$ cat config.mk
export PLATFORM = ihp-sg13g2
export DESIGN_NAME = uart_frame_loader
export DESIGN_NICKNAME = d
export VERILOG_FILES = /design/src/rtl/uart_frame_loader.sv
export SDC_FILE = /design/constraint.sdc
export NUM_CORES = 1
export LEC_CHECK = 0
export BUFFER_PORTS_ARGS = -buffer_cell sg13g2_buf_4
export CORE_MARGIN = 35
export CORE_UTILIZATION = 38
export DETAILED_ROUTE_END_ITERATION = 16
export PLACE_DENSITY_LB_ADDON = 0.1
export SLEW_MARGIN = 20
export SYNTH_ARGS = -nofsm -noshare
export SYNTH_HDL_FRONTEND = slang
export SYNTH_SLANG_ARGS = --single-unit
$ cat constraint.sdc
create_clock -name clk_i -period 1.8 [get_ports clk_i]
set_input_delay 0.18 -clock clk_i [delete_from_list [all_inputs] [get_ports clk_i]]
set_output_delay 0.18 -clock clk_i [all_outputs]
set_load 0.02 [all_outputs]
$ cat src/rtl/uart_frame_loader.sv
// Drains the UART receive FIFO into the input frame RAM and flags frame completion or timeout.
// Optional trailer checksum verification is enabled by defining UART_FRAME_LOADER_CHECKSUM_EN.
module uart_frame_loader #(
  parameter int unsigned MAX_ROW        = 76800,
  parameter int unsigned A              = 17,
  parameter int unsigned TIMEOUT_CYCLES = 10_000_000
) (
  input  logic         clk_i,
  input  logic         rstn_i,
  input  logic         start_i,
  input  logic         rx_empty_i,
  input  logic [7:0]   rx_rdata_i,
  output logic         rx_rd_en_o,
  output logic         rx_active_o,
  output logic         ram_en_o,
  output logic         ram_we_o,
  output logic [A-1:0] ram_addr_o,
  output logic [7:0]   ram_data_o,
  output logic         busy_o,
  output logic [A:0]   byte_cnt_o,
  output logic         frame_done_o,
  output logic         timeout_o,
  output logic         checksum_err_o
);

  localparam int unsigned CW = A + 1;
  localparam int unsigned TW = $clog2(TIMEOUT_CYCLES + 1);
  localparam logic [CW-1:0] FULL_CNT  = CW'(MAX_ROW);
  localparam logic [TW-1:0] TMO_LIMIT = TW'(TIMEOUT_CYCLES);

  typedef enum logic [2:0] {
    IDLE      = 3'd0,
    WAIT_BYTE = 3'd1,
    WRITE     = 3'd2,
    CHECK     = 3'd3,
    DONE      = 3'd4
  } state_e;

  state_e          state_q, state_d;
  logic            rx_rd_en_q, rx_rd_en_d;
  logic            rx_active_q, rx_active_d;
  logic            ram_en_q, ram_en_d;
  logic            ram_we_q, ram_we_d;
  logic [A-1:0]    ram_addr_q, ram_addr_d;
  logic [7:0]      ram_data_q, ram_data_d;
  logic            busy_q, busy_d;
  logic [CW-1:0]   byte_cnt_q, byte_cnt_d;
  logic            frame_done_q, frame_done_d;
  logic            timeout_q, timeout_d;
  logic [TW-1:0]   tmo_cnt_q, tmo_cnt_d;
  logic [TW-1:0]   tmo_inc;
  logic            tmo_hit;
`ifdef UART_FRAME_LOADER_CHECKSUM_EN
  logic [7:0]      sum_q, sum_d;
  logic            checksum_err_q, checksum_err_d;
`endif

  assign tmo_inc = tmo_cnt_q + TW'(1);
  assign tmo_hit = (tmo_inc == TMO_LIMIT);

  // Next-state and registered-output logic
  always_comb begin
    state_d      = state_q;
    rx_rd_en_d   = 1'b0;
    ram_en_d     = 1'b0;
    ram_we_d     = 1'b0;
    frame_done_d = 1'b0;
    rx_active_d  = rx_active_q;
    ram_addr_d   = ram_addr_q;
    ram_data_d   = ram_data_q;
    byte_cnt_d   = byte_cnt_q;
    timeout_d    = timeout_q;
    tmo_cnt_d    = tmo_cnt_q;
`ifdef UART_FRAME_LOADER_CHECKSUM_EN
    sum_d          = sum_q;
    checksum_err_d = checksum_err_q;
`endif

    case (state_q)
      IDLE: begin
        if (start_i) begin
          byte_cnt_d  = '0;
          timeout_d   = 1'b0;
          tmo_cnt_d   = '0;
          rx_active_d = 1'b1;
          state_d     = WAIT_BYTE;
`ifdef UART_FRAME_LOADER_CHECKSUM_EN
          sum_d          = '0;
          checksum_err_d = 1'b0;
`endif
        end
      end

      WAIT_BYTE: begin
        // A byte present in the same cycle as the timeout takes priority
        if (!rx_empty_i) begin
          rx_rd_en_d = 1'b1;
          ram_en_d   = 1'b1;
          ram_we_d   = 1'b1;
          ram_addr_d = byte_cnt_q[A-1:0];
          ram_data_d = rx_rdata_i;
          byte_cnt_d = byte_cnt_q + CW'(1);
          tmo_cnt_d  = '0;
          state_d    = WRITE;
`ifdef UART_FRAME_LOADER_CHECKSUM_EN
          sum_d = sum_q + rx_rdata_i;
`endif
        end else if (byte_cnt_q != '0) begin
          tmo_cnt_d = tmo_inc;
          if (tmo_hit) begin
            timeout_d   = 1'b1;
            rx_active_d = 1'b0;
            state_d     = IDLE;
          end
        end
      end

      WRITE: begin
        state_d = (byte_cnt_q == FULL_CNT) ? CHECK : WAIT_BYTE;
      end

      CHECK: begin
`ifdef UART_FRAME_LOADER_CHECKSUM_EN
        // Trailer byte is popped but never written to RAM
        if (!rx_empty_i) begin
          rx_rd_en_d = 1'b1;
          tmo_cnt_d  = '0;
          if (rx_rdata_i != sum_q) checksum_err_d = 1'b1;
          state_d = DONE;
        end else begin
          tmo_cnt_d = tmo_inc;
          if (tmo_hit) begin
            timeout_d   = 1'b1;
            rx_active_d = 1'b0;
            state_d     = IDLE;
          end
        end
`else
        frame_done_d = 1'b1;
        rx_active_d  = 1'b0;
        state_d      = DONE;
`endif
      end

      DONE: begin
`ifdef UART_FRAME_LOADER_CHECKSUM_EN
        // Done pulse follows the trailer pop by one cycle
        frame_done_d = 1'b1;
        rx_active_d  = 1'b0;
`endif
        state_d = IDLE;
      end

      default: state_d = IDLE;
    endcase

    busy_d = (state_d != IDLE);
  end

  always_ff @(posedge clk_i or negedge rstn_i) begin
    if (!rstn_i) begin
      state_q      <= IDLE;
      rx_rd_en_q   <= 1'b0;
      rx_active_q  <= 1'b0;
      ram_en_q     <= 1'b0;
      ram_we_q     <= 1'b0;
      ram_addr_q   <= '0;
      ram_data_q   <= '0;
      busy_q       <= 1'b0;
      byte_cnt_q   <= '0;
      frame_done_q <= 1'b0;
      timeout_q    <= 1'b0;
      tmo_cnt_q    <= '0;
    end else begin
      state_q      <= state_d;
      rx_rd_en_q   <= rx_rd_en_d;
      rx_active_q  <= rx_active_d;
      ram_en_q     <= ram_en_d;
      ram_we_q     <= ram_we_d;
      ram_addr_q   <= ram_addr_d;
      ram_data_q   <= ram_data_d;
      busy_q       <= busy_d;
      byte_cnt_q   <= byte_cnt_d;
      frame_done_q <= frame_done_d;
      timeout_q    <= timeout_d;
      tmo_cnt_q    <= tmo_cnt_d;
    end
  end

`ifdef UART_FRAME_LOADER_CHECKSUM_EN
  always_ff @(posedge clk_i or negedge rstn_i) begin
    if (!rstn_i) begin
      sum_q          <= '0;
      checksum_err_q <= 1'b0;
    end else begin
      sum_q          <= sum_d;
      checksum_err_q <= checksum_err_d;
    end
  end

  assign checksum_err_o = checksum_err_q;
`else
  assign checksum_err_o = 1'b0;
`endif

  assign rx_rd_en_o   = rx_rd_en_q;
  assign rx_active_o  = rx_active_q;
  assign ram_en_o     = ram_en_q;
  assign ram_we_o     = ram_we_q;
  assign ram_addr_o   = ram_addr_q;
  assign ram_data_o   = ram_data_q;
  assign busy_o       = busy_q;
  assign byte_cnt_o   = byte_cnt_q;
  assign frame_done_o = frame_done_q;
  assign timeout_o    = timeout_q;

endmodule

======== Word-level counts from Yosys, hierarchy flattened ========
Cells that the tools add are included.
cells by class
  $add $sub $neg .......................... 2
  eq/ne operators ......................... 11
  muxes and demuxes ....................... 26
  bitwise gates (word level) .............. 1
  reductions and logical operators ........ 10
operator list
  operator                                                                 number
  24-bit two-way mux                                                       3
  24-bit one-hot mux with 2 select lines                                   1
  18-bit two-way mux                                                       2
  18-bit one-hot mux with 2 select lines                                   1
  24-bit by 1-bit adder with 24-bit output, second input constant          1
  24-bit equality test, second input constant                              1
  18-bit by 1-bit adder with 18-bit output, second input constant          1
  18-bit by 17-bit equality test with 1-bit output, second input constant  1
  18-bit nonzero test                                                      1
  3-bit two-way mux                                                        4
  3-bit one-hot mux with 4 select lines                                    1
  1-bit two-way mux                                                        11
  2-bit != test, second input constant                                     5
  5-bit AND reduction                                                      2
  3-bit by 2-bit equality test with 1-bit output, second input constant    2
  3-bit AND reduction                                                      2
  3-bit nonzero test                                                       2
  3-bit by 1-bit equality test with 1-bit output, second input constant    1
  3-bit zero test                                                          1
  3-bit != test, second input constant                                     1
  1-bit one-hot mux with 3 select lines                                    1
  2-bit two-way mux                                                        1
  1-bit one-hot mux with 2 select lines                                    1
  2-bit AND reduction                                                      1
  other kinds (2)                                                          2
storage, ports and cells
  register bits after elaboration ......... 75
  output and inout port bits .............. 51
  word-level logic and storage cells ...... 60

======== Logic depth before layout (Yosys ltp) ========
Gate-level depths: netlist (run 1).
  depth in word-level cells ............... 7
  mapped depth ............................ 8
  gate-level depth less buffers ........... 6

======== Least setup slack after synthesis (run 1) ========
No wires, ideal clock.
  kind .................................... register to register
  start ................................... register tmo_cnt_q[5]
  end ..................................... register timeout_q, in the netlist timeout_o
  arrival ................................. 1,265 ps
  required time ........................... 1,670 ps
  slack ................................... 406 ps
  cell stages (with the launch flop) ...... 7
  buffers on the path ..................... 0
  period minus slack after synthesis ...... 1,394 ps
  cells stage by stage .................... dfrbpq_1 > nand4_1 > nor4_1 > mux2_1 > or3_1 > or2_1 > o21ai_1
on the way
  cells in the longest elaborated chain, start to end .. 4
ends and longest elaborated chain
  element                                   RTL line  source
  start: declaration                        50        logic [TW-1:0] tmo_cnt_q, tmo_cnt_d;
  start signal: assignment                  186       tmo_cnt_q <= tmo_cnt_d;
  24-bit by 1-bit adder with 24-bit output  58        assign tmo_inc = tmo_cnt_q + TW'(1);
  24-bit equality test                      59        assign tmo_hit = (tmo_inc == TMO_LIMIT);
  2-bit != test (no line)                   n/a
  5-bit AND reduction (no line)             n/a
  end signal: assignment                    185       timeout_q <= timeout_d;
  end: declaration                          49        logic timeout_q, timeout_d;
Every way passes these cells.
A chain may end at the register's enable or synchronous reset.

======== Final worst setup path (run 1) ========
  start ................................... register tmo_cnt_q[0]
  end ..................................... register timeout_q, in the netlist timeout_o
The elaborated chain is that of the path after synthesis.

==> results of run 1 <==
area by class of cell:
cell class                      count  area [sq um]  share of cell area
Timing Repair Buffer               92          1119              0.1402
Inverter                           13         70.76            0.008860
Sequential cell                    74          3625              0.4539
Multi-Input combinational cell    259          2740              0.3430
Tie cell                            1         7.258           0.0009087
Clock inverter                      6         32.66            0.004089
Clock buffer                       17         391.9             0.04907
power by group:
group | internal (uW) | total [uW] | switching [uW]
Combinational | 487 | 1070 | 585
Sequential | 2510 | 2620 | 114
Clock | 679 | 1120 | 441
Total | 3680 | 4820 | 1140
registers in the layout, summed over array words and instances (netlist names):
| name | flops |
|---|---|
| ram_addr_o | 17 |
| ram_we_o | 1 |
| busy_o | 1 |
| rx_active_o | 1 |
| ram_data_o | 8 |
| state_q | 2 |
| timeout_o | 1 |
| tmo_cnt_q | 24 |
| frame_done_o | 1 |
| byte_cnt_o | 18 |
worst paths after layout:
| path | slack, ns | cells past startpoint | from | to |
|---|---|---|---|---|
| setup / recovery | 0.29 | 6 | tmo_cnt_q[0] | timeout_o |
| max in group asynchronous | 0.86 | 4 | rstn_i | tmo_cnt_q[5] |
| min in group asynchronous | 0.41 | 2 | rstn_i | tmo_cnt_q[23] |
| setup reg to reg | 0.29 | 6 | tmo_cnt_q[0] | timeout_o |
| hold / removal | 0.04 | 2 | rx_rdata_i[7] | ram_data_o[7] |
| hold reg to reg | 0.29 | 2 | timeout_o | timeout_o |
kinds of logic after synthesis:
family | Yosys count | synth area share
muxes | 30 | 0.08265
xor gates and xnor gates | 15 | 0.03306
buffers and inverters | 30 | 0.03251
and+or+nand+nor | 144 | 0.1997
DFF | 74 | 0.5504
AOI/OAI and AO/OA | 70 | 0.1005
other | 1 | 0.001102
cells in the final DEF, fill, tap and decap left out, drive strengths merged:
master / n
a21o: 7
a21oi: 14
a22oi: 1
and2: 7
and3: 7
and4: 6
buf: 108
dfrbpq: 74
dlygate4sd3: 1
inv: 19
mux2: 30
nand2: 25
nand2b: 7
nand3: 17
nand3b: 2
nand4: 11
nor2: 38
nor2b: 2
nor3: 9
nor4: 11
o21ai: 48
or2: 1
or3: 1
tielo: 1
xnor2: 11
xor2: 4
synthesized netlist by cell type, types with 4 or more instances:
| cell | instances |
|---|---|
| sg13g2_nand4_1 | 11 |
| sg13g2_o21ai_1 | 48 |
| sg13g2_and3_1 | 7 |
| sg13g2_nand2_1 | 25 |
| sg13g2_nor3_1 | 9 |
| sg13g2_nor4_1 | 10 |
| sg13g2_dfrbpq_1 | 74 |
| sg13g2_buf_1 | 14 |
| sg13g2_mux2_1 | 30 |
| sg13g2_a21oi_1 | 14 |
| sg13g2_and2_1 | 7 |
| sg13g2_nand2b_1 | 7 |
| sg13g2_nor2_1 | 37 |
| sg13g2_nand3_1 | 17 |
| sg13g2_and4_1 | 6 |
| sg13g2_xor2_1 | 4 |
| sg13g2_xnor2_1 | 11 |
| sg13g2_a21o_1 | 7 |
| sg13g2_inv_1 | 13 |
metal layers:
metal   track usage  wire length, um
Metal5            0                0
Metal4            0              225
Metal3      0.07139             5835
Metal2       0.1136             7359
stage by stage:
step / area (sq um) / hold WS, ns / instances / utilization / setup WS (ns)
floorplan: 6586 / 0.2722 / 364 / - / 0.4057
global placement: 7546 / 0.2878 / 438 / 0.4464 / 0.3274
detailed placement: 7546 / 0.2845 / 438 / 0.4464 / 0.2990
CTS: 7971 / 0.01921 / 461 / 0.4716 / 0.3048
global route: 7987 / 0.001698 / 462 / 0.4725 / 0.1401
finish: 7987 / 0.03645 / 462 / 0.4725 / 0.2914
==> summary.md, run 1 <==
Walking the worst path, the cells encountered are nand3_1, nor4_1, mux2_1, or3_1, or2_1, o21ai_1. Together, buffers and inverters on the worst path number 0. The die span in x was 201.7 um; the post-synth net total was 376. The worst min-delay path class is in2reg. From synthesis to final layout, the design area changed by 21.27%. The design received a total of 0 well taps at floorplan. The logs give 40660 sq um for the area of the die and 0.007492 ns for the final clock skew. The count of buffers added by post-CTS timing repair for setup was 0; the total of buffers placed on input and output ports was 61. TritonCTS built the clock tree. The synthesized design contains 74 register bits.

The cell family contributing the most delay on the critical path is simple AND/OR/NAND/NOR gates. In this run the remaining antenna-violating nets after routing total 0. In this run the standard cell core region covers 16900 sq um.

On the critical path, the stage with the largest delay is an instance of sg13g2_nor4_1. In the final timing run, aggregate negative setup slack is 0 ns. Counting the buffers created by CTS gives 17. The number of synthesis warnings is 1.

The number of global-route vias before repair was 3004; the first-pass GRT wire length was 21120 um. The critical path startpoint category was a flip-flop. The run gives 364 as the synthesized instance count.

The detailed router finished its first iteration with 161 violations. For this run the aggregate overflow at the end of global routing stands at 0. The number of max-fanout violations in the final report came out at 1. Clock-pin slew was measured on the worst setup and hold paths at 0.03 ns. Number of search-and-repair iterations in the first detailed-routing pass: 4. Once the clock tree was built, the resizer swapped 0 gates to a different size.

For this run, the post-layout net count is 470. The last weighted congestion value of the routability-driven placer came out at 0.5168. Setup repair after global routing left no endpoint under its margin.

The analysis attributes to cell leakage a power of 0.6030 uW. The routed layout has 2865 vias. The synthesized netlist occupies a cell area of 6586 sq um. The initial standard-cell utilization of the core is 0.3897, and the fill cell instance count of the final layout is 992. The final hold violation count is 0, and the number of antenna repair diodes is 0.

The floorplan has 34 rows. Post-synthesis area per instance: 18.09 sq um. The tools report the max-slew violation total from the final report as 0.

The power density over the cells is 603.0 nW/um^2. In this run the clock root is driven by a sg13g2_buf_4. The run gives 0.04516 as the global routing usage summed across all routing layers. Setup violations remaining at the end of the flow were counted as 0. IR analysis of the VDD net gives a maximum drop of 4.123 mV.

The data arrival time at the worst-slack endpoint is 1.71 ns. Dividing the detail-routed wire length by the instance count gives 29.05 um. The tool flagged a number of max-cap violations equal to 0. The fraction of post-synthesis cell area in the top cell type by area works out to 0.5504. For the number of antenna violations at the first check in global routing, the log shows 0. For the worst-skew pair, the clock arrives at the later sink with an insertion delay of 0.33 ns. The share of post-route cells with drive strength above 1 came out at 0.1732.

After detailed routing, the number of remaining DRC violations is 0. The tools report the estimated wirelength of the detail-placed design as 10540 um. The checks that failed: max-fanout violations. Data on the critical path is required at its endpoint by 2.00 ns. Ranked by total cell area, the synthesized netlist is headed by sg13g2_dfrbpq_1 (55%), sg13g2_mux2_1 (8.3%), sg13g2_o21ai_1 (6.6%), sg13g2_nor2_1 (4.1%), sg13g2_nand2_1 (2.8%). The clock period could shrink to 1.509 ns. The total wire length after detailed routing was 13420 um; the highest fanout seen on the critical path was 8. Based on the critical path, the design can be clocked at up to 662.9 MHz. The final worst-path cycle share came out at 0.8381. The worst setup path is of the reg2reg kind.

At the pin with the least slew margin, the transition time is 0.3791 ns. The vertical die dimension is 201.7 um. The number of unique standard cell types used by synthesis is 29. The run gives 0.5504 as the sequential cell area fraction in the yosys report. The number of buffers inserted by hold repair at cts was 0. In this run the deepest clock path goes through 2 buffers. Commonest register cell after synthesis: sg13g2_dfrbpq_1. The run finished, with violations left. The number of placed I/O pins is 63, and the remaining max-slew budget at the tightest pin is 0.8488.

The synthesized design spends more area on one cell type than any other, namely sg13g2_dfrbpq_1. The capturing element type of the critical path is a flip-flop. The tree built by TritonCTS fans out to 74 sinks. Entering global routing, the biggest net connects 17 pins. For this run, the slowest stage of the critical path takes 0.28 ns. Overall power consumption after layout is estimated at 4816 uW. Dividing the detail-routed via count by the number of cells gives 6.201. The H-tree was split into 4 levels.
No activity file was read; power rests on OpenSTA's default activity.
==> inputs of run 2 (changes only) <==
clock period = 1.2 ns   (was 1.8 ns; I/O delays follow)
==> summary.md, run 2 (synthesized netlist as in run 1, its figures left out) <==
The run finished, with violations left. The final reports fail on max-fanout violations, negative setup slack. The number of global-route vias before repair was 3462.

The library cell used most frequently in the layout, excluding fill and tap cells, is sg13g2_buf_1. The critical path is of the reg2reg type. The clock-pin slew on the worst setup and hold paths came out at 0.04 ns.

The run gives 0 as the tap cell instance count. The number of clock buffers added by TritonCTS is 17. For the total wire length after detailed routing, the log shows 15170 um. The final worst-path cycle share was 1.104.

For the finished layout, the period the worst path requires is 1.325 ns. The logs give 1 for the number of max-fanout violations in the final report and 40660 sq um for the area of the die. Summed over all nets, the half-perimeter wirelength after detailed placement is 11700 um.

For the worst setup path, the data arrival time is 1.54 ns. The worst setup path is captured at a flip-flop. Compared with the post-synthesis result, the final layout area differs by 43.50%. The highest fanout seen on the critical path was 4. The tool flagged a number of max-cap violations equal to 0. The logs give 4 for the H-tree level count and 74 for the total number of clock tree sinks.

The detailed-route vias per instance came out at 5.617. Before antenna repair, the detailed router went through 4 iterations. Entering global routing, the biggest net connects 17 pins. The number of flip-flops under the largest register name works out to 24.

The smallest setup slack after layout was -0.1246 ns; the area of the core was 16900 sq um. The die is 201.7 um tall. The repair_antennas step left the layout with diodes totalling 0. The last weighted congestion value of the routability-driven placer came out at 0.5118. Across all hold checks on the routed design, the worst slack comes to 0.1006 ns. The total Metal3 wirelength after detailed routing was 6224 um. On the worst path, the slowest cell contributes a delay of 0.21 ns. At the pin with the least slew margin, the transition time is 0.2492 ns. The DRC violation count after routing is 0, and the leakage dissipation is 0.5341 uW.

The global routing usage summed across all routing layers is 0.04970. Among all stages on the critical path, the largest delay is contributed by sg13g2_nor4_2. After the first detailed-routing iteration, the DRC count stood at 101.

For the total number of nets in the final design, the log shows 587. At the worst endpoint, the required time is 1.41 ns. Register with the most flip-flops: tmo_cnt_q. Setup repair after global routing could not meet its margin everywhere.

The first global-routing pass estimated 23650 um of wire. The power density over the cells is 831.2 nW/um^2. During I/O placement, the number of pins put on the boundary was 63. Between clock sinks in the finished design, the worst skew comes to 0.004071 ns. The fmax was 754.9 MHz; the routed length on Metal2 was 8836 um. The worst setup path is launched from a flip-flop. The routed length per instance came out at 25.79 um.

The total overflow left after global routing is 0. The max-slew violation total from the final report is 0, and the detailed-route via count is 3303. The remaining max-slew budget at the tightest pin came out at 0.9006. The worst setup timing slack at the placement stage came out at -0.1104 ns.

The share of post-route cells with drive strength above 1 came out at 0.2976. The top cell types in the final layout, fill and taps aside, are sg13g2_buf_1 (101), sg13g2_buf_4 (68), sg13g2_dfrbpq_1 (54), sg13g2_o21ai_1 (48), sg13g2_nor2_1 (33). TritonCTS built the clock tree. The final hold violation count was 0; the total of buffers placed on input and output ports was 61. The antenna violation net count after detailed routing came out at 0. Setup violations remaining at the end of the flow were counted as 16. In this run the horizontal extent of the chip is 201.7 um. The tools report the number of antenna violations at the first check in global routing as 0.

For the wire length on Metal4, the log shows 104 um. The signal on the critical path passes through nand4_1, nor4_2, mux2_1, or3_1, o21ai_1, nand3b_1. The worst-case IR drop observed on VDD is 12.11 mV. The initial standard-cell utilization of the core is 0.3897, and the maximum root-to-sink buffer count is 2. Row generation in the floorplan step produced 34 rows. The insertion delay of the later-clocked pin in the worst-skew pair was 0.33 ns.

The min-delay analysis places its worst path in the category in2reg. The tree is rooted in a sg13g2_buf_4.
run 2: cell types whose count changed in the layout (fill, tap and decap cells not counted), moves of 5 or more:
cell	delta
sg13g2_a21oi_1	-6
sg13g2_a21oi_2	+6
sg13g2_buf_1	+71
sg13g2_buf_2	+29
sg13g2_buf_4	+6
sg13g2_buf_8	+12
sg13g2_dfrbpq_1	-20
sg13g2_dfrbpq_2	+20
sg13g2_dlygate4sd3_1	+8
sg13g2_nor4_1	-5
sg13g2_nor4_2	+5
run 2: where the power goes:
group	internal, uW	switching [uW]
Combinational	1090	1040
Sequential	3780	127
Clock	1100	712
Total	5970	1880
run 2: worst paths after layout:
check | startpoint | to | slack [ns] | depth (start not counted)
max in group asynchronous | rstn_i | byte_cnt_o[15] | 0.45 | 5
setup reg to reg | tmo_cnt_q[4] | busy_o | -0.12 | 6
hold / removal | start_i | state_q[0] | 0.10 | 3
hold reg to reg | timeout_o | timeout_o | 0.30 | 2
setup / recovery | tmo_cnt_q[4] | busy_o | -0.12 | 6
min in group asynchronous | rstn_i | tmo_cnt_q[20] | 0.36 | 2
run 2: cell type report:
class                      instances  area, sq um
inverter                          13        70.76
timing repair buffer             209         2333
fill                             924         7452
clock buffer                      26        457.2
sequential                        74         3661
clock inverter                     6        32.66
tie                                1        7.258
multi-input combinational        259         2889
run 2: repair_timing:
item / CTS / global route
endpoints found under the setup margin: 46 / 44
pin swaps: 18 / 43
setup buffers: 12 / 15
endpoints found under the hold margin: 11 / 0
resized for setup: 30 / 42
hold buffers: 9 / 0
run 2: stage by stage:
stage          cell area, sq um    util  std cells  power, uW  TNS [ns]
2_1_floorplan              6679       -        364       5008   -0.2817
3_5_place_dp               8301  0.4911        521       5850    -2.858
4_1_cts                    9161  0.5420        574       7733   -0.5754
5_1_grt                    9451  0.5591        588       8212    -2.910
6_report                   9451  0.5591        588       7856   -0.9249
3_3_place_gp               8301  0.4911        521       5828    -2.306
run 2: metal layers:
metal / vias up / track usage / part of all wire
Metal4: 0 / 0 / 0.0069
Metal5: - / 0 / 0
Metal1: 1772 / - / -
Metal3: 23 / 0.07637 / 0.41
Metal2: 1508 / 0.1278 / 0.58
run 2: worst max-delay path: cells and delay by family (launching register included):
kind	cells	cell delay, ns
AND/OR/NAND/NOR	4	0.69
multiplexers	1	0.20
flip-flops	1	0.19
AO/OA/AOI/OAI	1	0.14
==> inputs of run 3 (changes only) <==
PLACE_DENSITY_LB_ADDON = unset   (was 0.1)
==> summary.md, run 3 (synthesized netlist as in run 1, its figures left out) <==
The vertical die dimension is 201.7 um, and the slew at the pin with the worst max-slew slack is 0.2702 ns. For this run, the top clock speed supported by timing is 780.5 MHz. The tools report the share of power burned in combinational logic as 0.276. The max-slew violation total from the final report is 0. Across the run, the number of max-cap violations was 0.

The number of global-route vias before repair is 3330. The worst setup path is of the reg2reg kind. The delay contributed by the slowest stage of the critical path came out at 0.20 ns. In the layout the commonest cells are sg13g2_buf_1 (98), sg13g2_buf_4 (71), sg13g2_dfrbpq_1 (59), sg13g2_o21ai_1 (48), sg13g2_nor2_1 (33). The detail route stage leaves a number of antenna-violating nets equal to 0. The finished cells cover 9284 sq um. Smallest setup slack after layout: -0.08129 ns. The final clock skew is 0.006098 ns, and the area added between synthesis and finish is 40.96%. After floorplanning, the core was sized to cover 16900 sq um. The repair_antennas step left the layout with diodes totalling 0. The commonest non-fill, non-tap cell in the layout is sg13g2_buf_1.

The share of post-route cells with drive strength above 1 came out at 0.2700. The first routing iteration left 168 violations. The switching power total is 1890 uW. The detailed-route vias per instance is 5.713.

The run finished, with violations left. The number of search-and-repair iterations in the first detailed-routing pass is 4. The tools report the tap cell instance count as 0.

The logs give 0.33 ns for the insertion delay of the later-clocked pin in the worst-skew pair and 0 for the DRC violation count after routing. Detailed placement finished with a half-perimeter wire length of 11720 um. Traced cell by cell, the critical path runs through nand4_1, buf_2, nor4_2, mux2_1, or3_1, or2_1, o21ai_1.

The tools report the placed standard-cell area as 8236 sq um. For the data arrival time at the worst-slack endpoint, the log shows 1.48 ns. The H-tree level count came out at 4. The worst setup path is launched from a flip-flop. The smallest clock period supported by the final layout is computed as 1.281 ns. The final worst-path cycle share is 1.068, and the maximum root-to-sink buffer count is 2. Setup repair after global routing could not meet its margin everywhere. The worst min-delay path class is in2reg. The register with the most flip-flops in the layout has 24 of them.

Share of power burned in the clock network: 0.230. The tree built by TritonCTS fans out to 74 sinks. The area of the die came out at 40660 sq um.

In this run the count of I/O pins placed on the die edge is 63. The fill cell instance count of the final layout is 913, and the first-pass GRT wire length is 23120 um. Clock tree synthesis inserted a total of 17 buffers. The portion of total power attributed to sequential cells is 0.494, and the highest fanout seen on the critical path is 4. In this run the static leakage power is 0.5470 uW. The clock-pin slew on the worst setup and hold paths was 0.03 ns; the global routing usage summed across all routing layers was 0.04898. The number of buffers and inverters on the critical path is 1.

For the final hold violation count, the log shows 0. The tools report the internal power consumption as 5986 uW. The tree is rooted in a sg13g2_buf_4.

The largest individual stage delay along the critical path comes from the cell sg13g2_mux2_1. Remaining max-slew budget at the tightest pin: 0.8922. For the worst setup path, the data required time is 1.40 ns. The reg2reg setup slack is -0.08 ns. The number of max-fanout violations in the final report was 1. The tools report the initial standard-cell utilization of the core as 0.3897. Setup violations remaining at the end of the flow were counted as 29.

The number of rows in the core area was 34; the leftover overflow at the end of global routing was 0. For this block, the via count after detailed routing is 3279. TritonCTS built the clock tree. The tools report the number of antenna violations at the first check in global routing as 0.

The tools report the pin count of the biggest net entering global routing as 17. Input and output buffers added on the ports amount to 61. The die span in x is 201.7 um, and the fraction of power spent switching nets is 0.2400.

The total wire length after detailed routing is 15050 um, and the maximum VDD drop is 11.05 mV. The final reports fail on max-fanout violations, negative setup slack. The cell type group with the largest total delay on the critical path is simple AND/OR/NAND/NOR gates. The register with the most flip-flops was tmo_cnt_q. For this design the ratio of total power to cell area is 848.3 nW/um^2. For this run, the post-layout net count is 573. After routing, the total negative slack on setup checks comes to -0.8784 ns. The tools report the capturing element type of the critical path as a flip-flop. For the last weighted congestion value of the routability-driven placer, the log shows 0.5243.

After detailed routing, the average wire length per cell comes to 26.23 um.
[run 3: changes by cell type in the layout (fill, tap and decap cells not counted), moves of 2 or more]
cell / change
sg13g2_a21oi_1: +2
sg13g2_dfrbpq_1: +5
sg13g2_a21oi_2: -2
sg13g2_buf_4: +3
sg13g2_buf_2: -13
sg13g2_nor4_1: +2
sg13g2_nor4_2: -2
sg13g2_buf_1: -3
sg13g2_dfrbpq_2: -5
[run 3: what timing repair did]
item,4_1_cts,5_1_grt
endpoints found under the hold margin,9,0
setup endpoints to repair,53,58
resized for setup,35,22
cloned,0,0
hold buffers,9,0
setup buffers,10,6
pin swaps,35,21
[run 3: per-stage QoR]
stage / hold WS, ns / power [uW] / util / cells / setup slack [ns]
2_1_floorplan: 0.2170 / 5008 / - / 364 / -0.06916
3_3_place_gp: 0.2887 / 5777 / 0.4872 / 518 / -0.1668
3_5_place_dp: 0.3012 / 5816 / 0.4872 / 518 / -0.1616
4_1_cts: 0.06862 / 7875 / 0.5408 / 568 / -0.07960
5_1_grt: 0.05917 / 8212 / 0.5493 / 574 / -0.2053
6_report: 0.08494 / 7876 / 0.5493 / 574 / -0.08129
[run 3: power by group through the flow]
stage	Combinational, uW	Clock [uW]	Sequential [uW]
after floorplan	924	0	4080
after global placement	1860	0	3910
after detailed placement	1900	0	3920
after CTS	2160	1830	3890
after global routing	2350	1950	3920
final	2180	1810	3890
[run 3: worst register-to-register path, stage by stage (launching register included)]
cell and delay, ns:
sg13g2_dfrbpq_1 0.18, sg13g2_nand4_1 0.11, sg13g2_buf_2 0.12, sg13g2_nor4_2 0.14
sg13g2_mux2_1 0.20, sg13g2_or3_1 0.18, sg13g2_or2_1 0.12, sg13g2_o21ai_1 0.09
[run 3: final timing paths]
kind,end,startpoint,cells after the start
min reg2reg,timeout_o,timeout_o,2
min,state_q[0],rx_empty_i,5
max,timeout_o,tmo_cnt_q[5],7
max reg2reg,timeout_o,tmo_cnt_q[5],7
max in group asynchronous,byte_cnt_o[14],rstn_i,4
min in group asynchronous,tmo_cnt_q[16],rstn_i,2
[run 3: routing by layer]
layer   vias up  wire [um]  global-route usage
Metal1     1751          -                   -
Metal2     1489       8594              0.1272
Metal3       39       6314             0.07430
Metal4        0        144                   0
Metal5        -          0                   0
[run 3: cell type report]
| type | instances | area, sq um | area share |
|---|---|---|---|
| tie cells | 1 | 7.258 | 0.0007817 |
| clock inverters | 6 | 32.66 | 0.003518 |
| multi-input cells | 259 | 2849 | 0.3068 |
| flip-flops and latches | 74 | 3652 | 0.3934 |
| clock buffers | 26 | 457.2 | 0.04925 |
| inverters | 13 | 72.58 | 0.007817 |
| repair buffers | 195 | 2214 | 0.2384 |
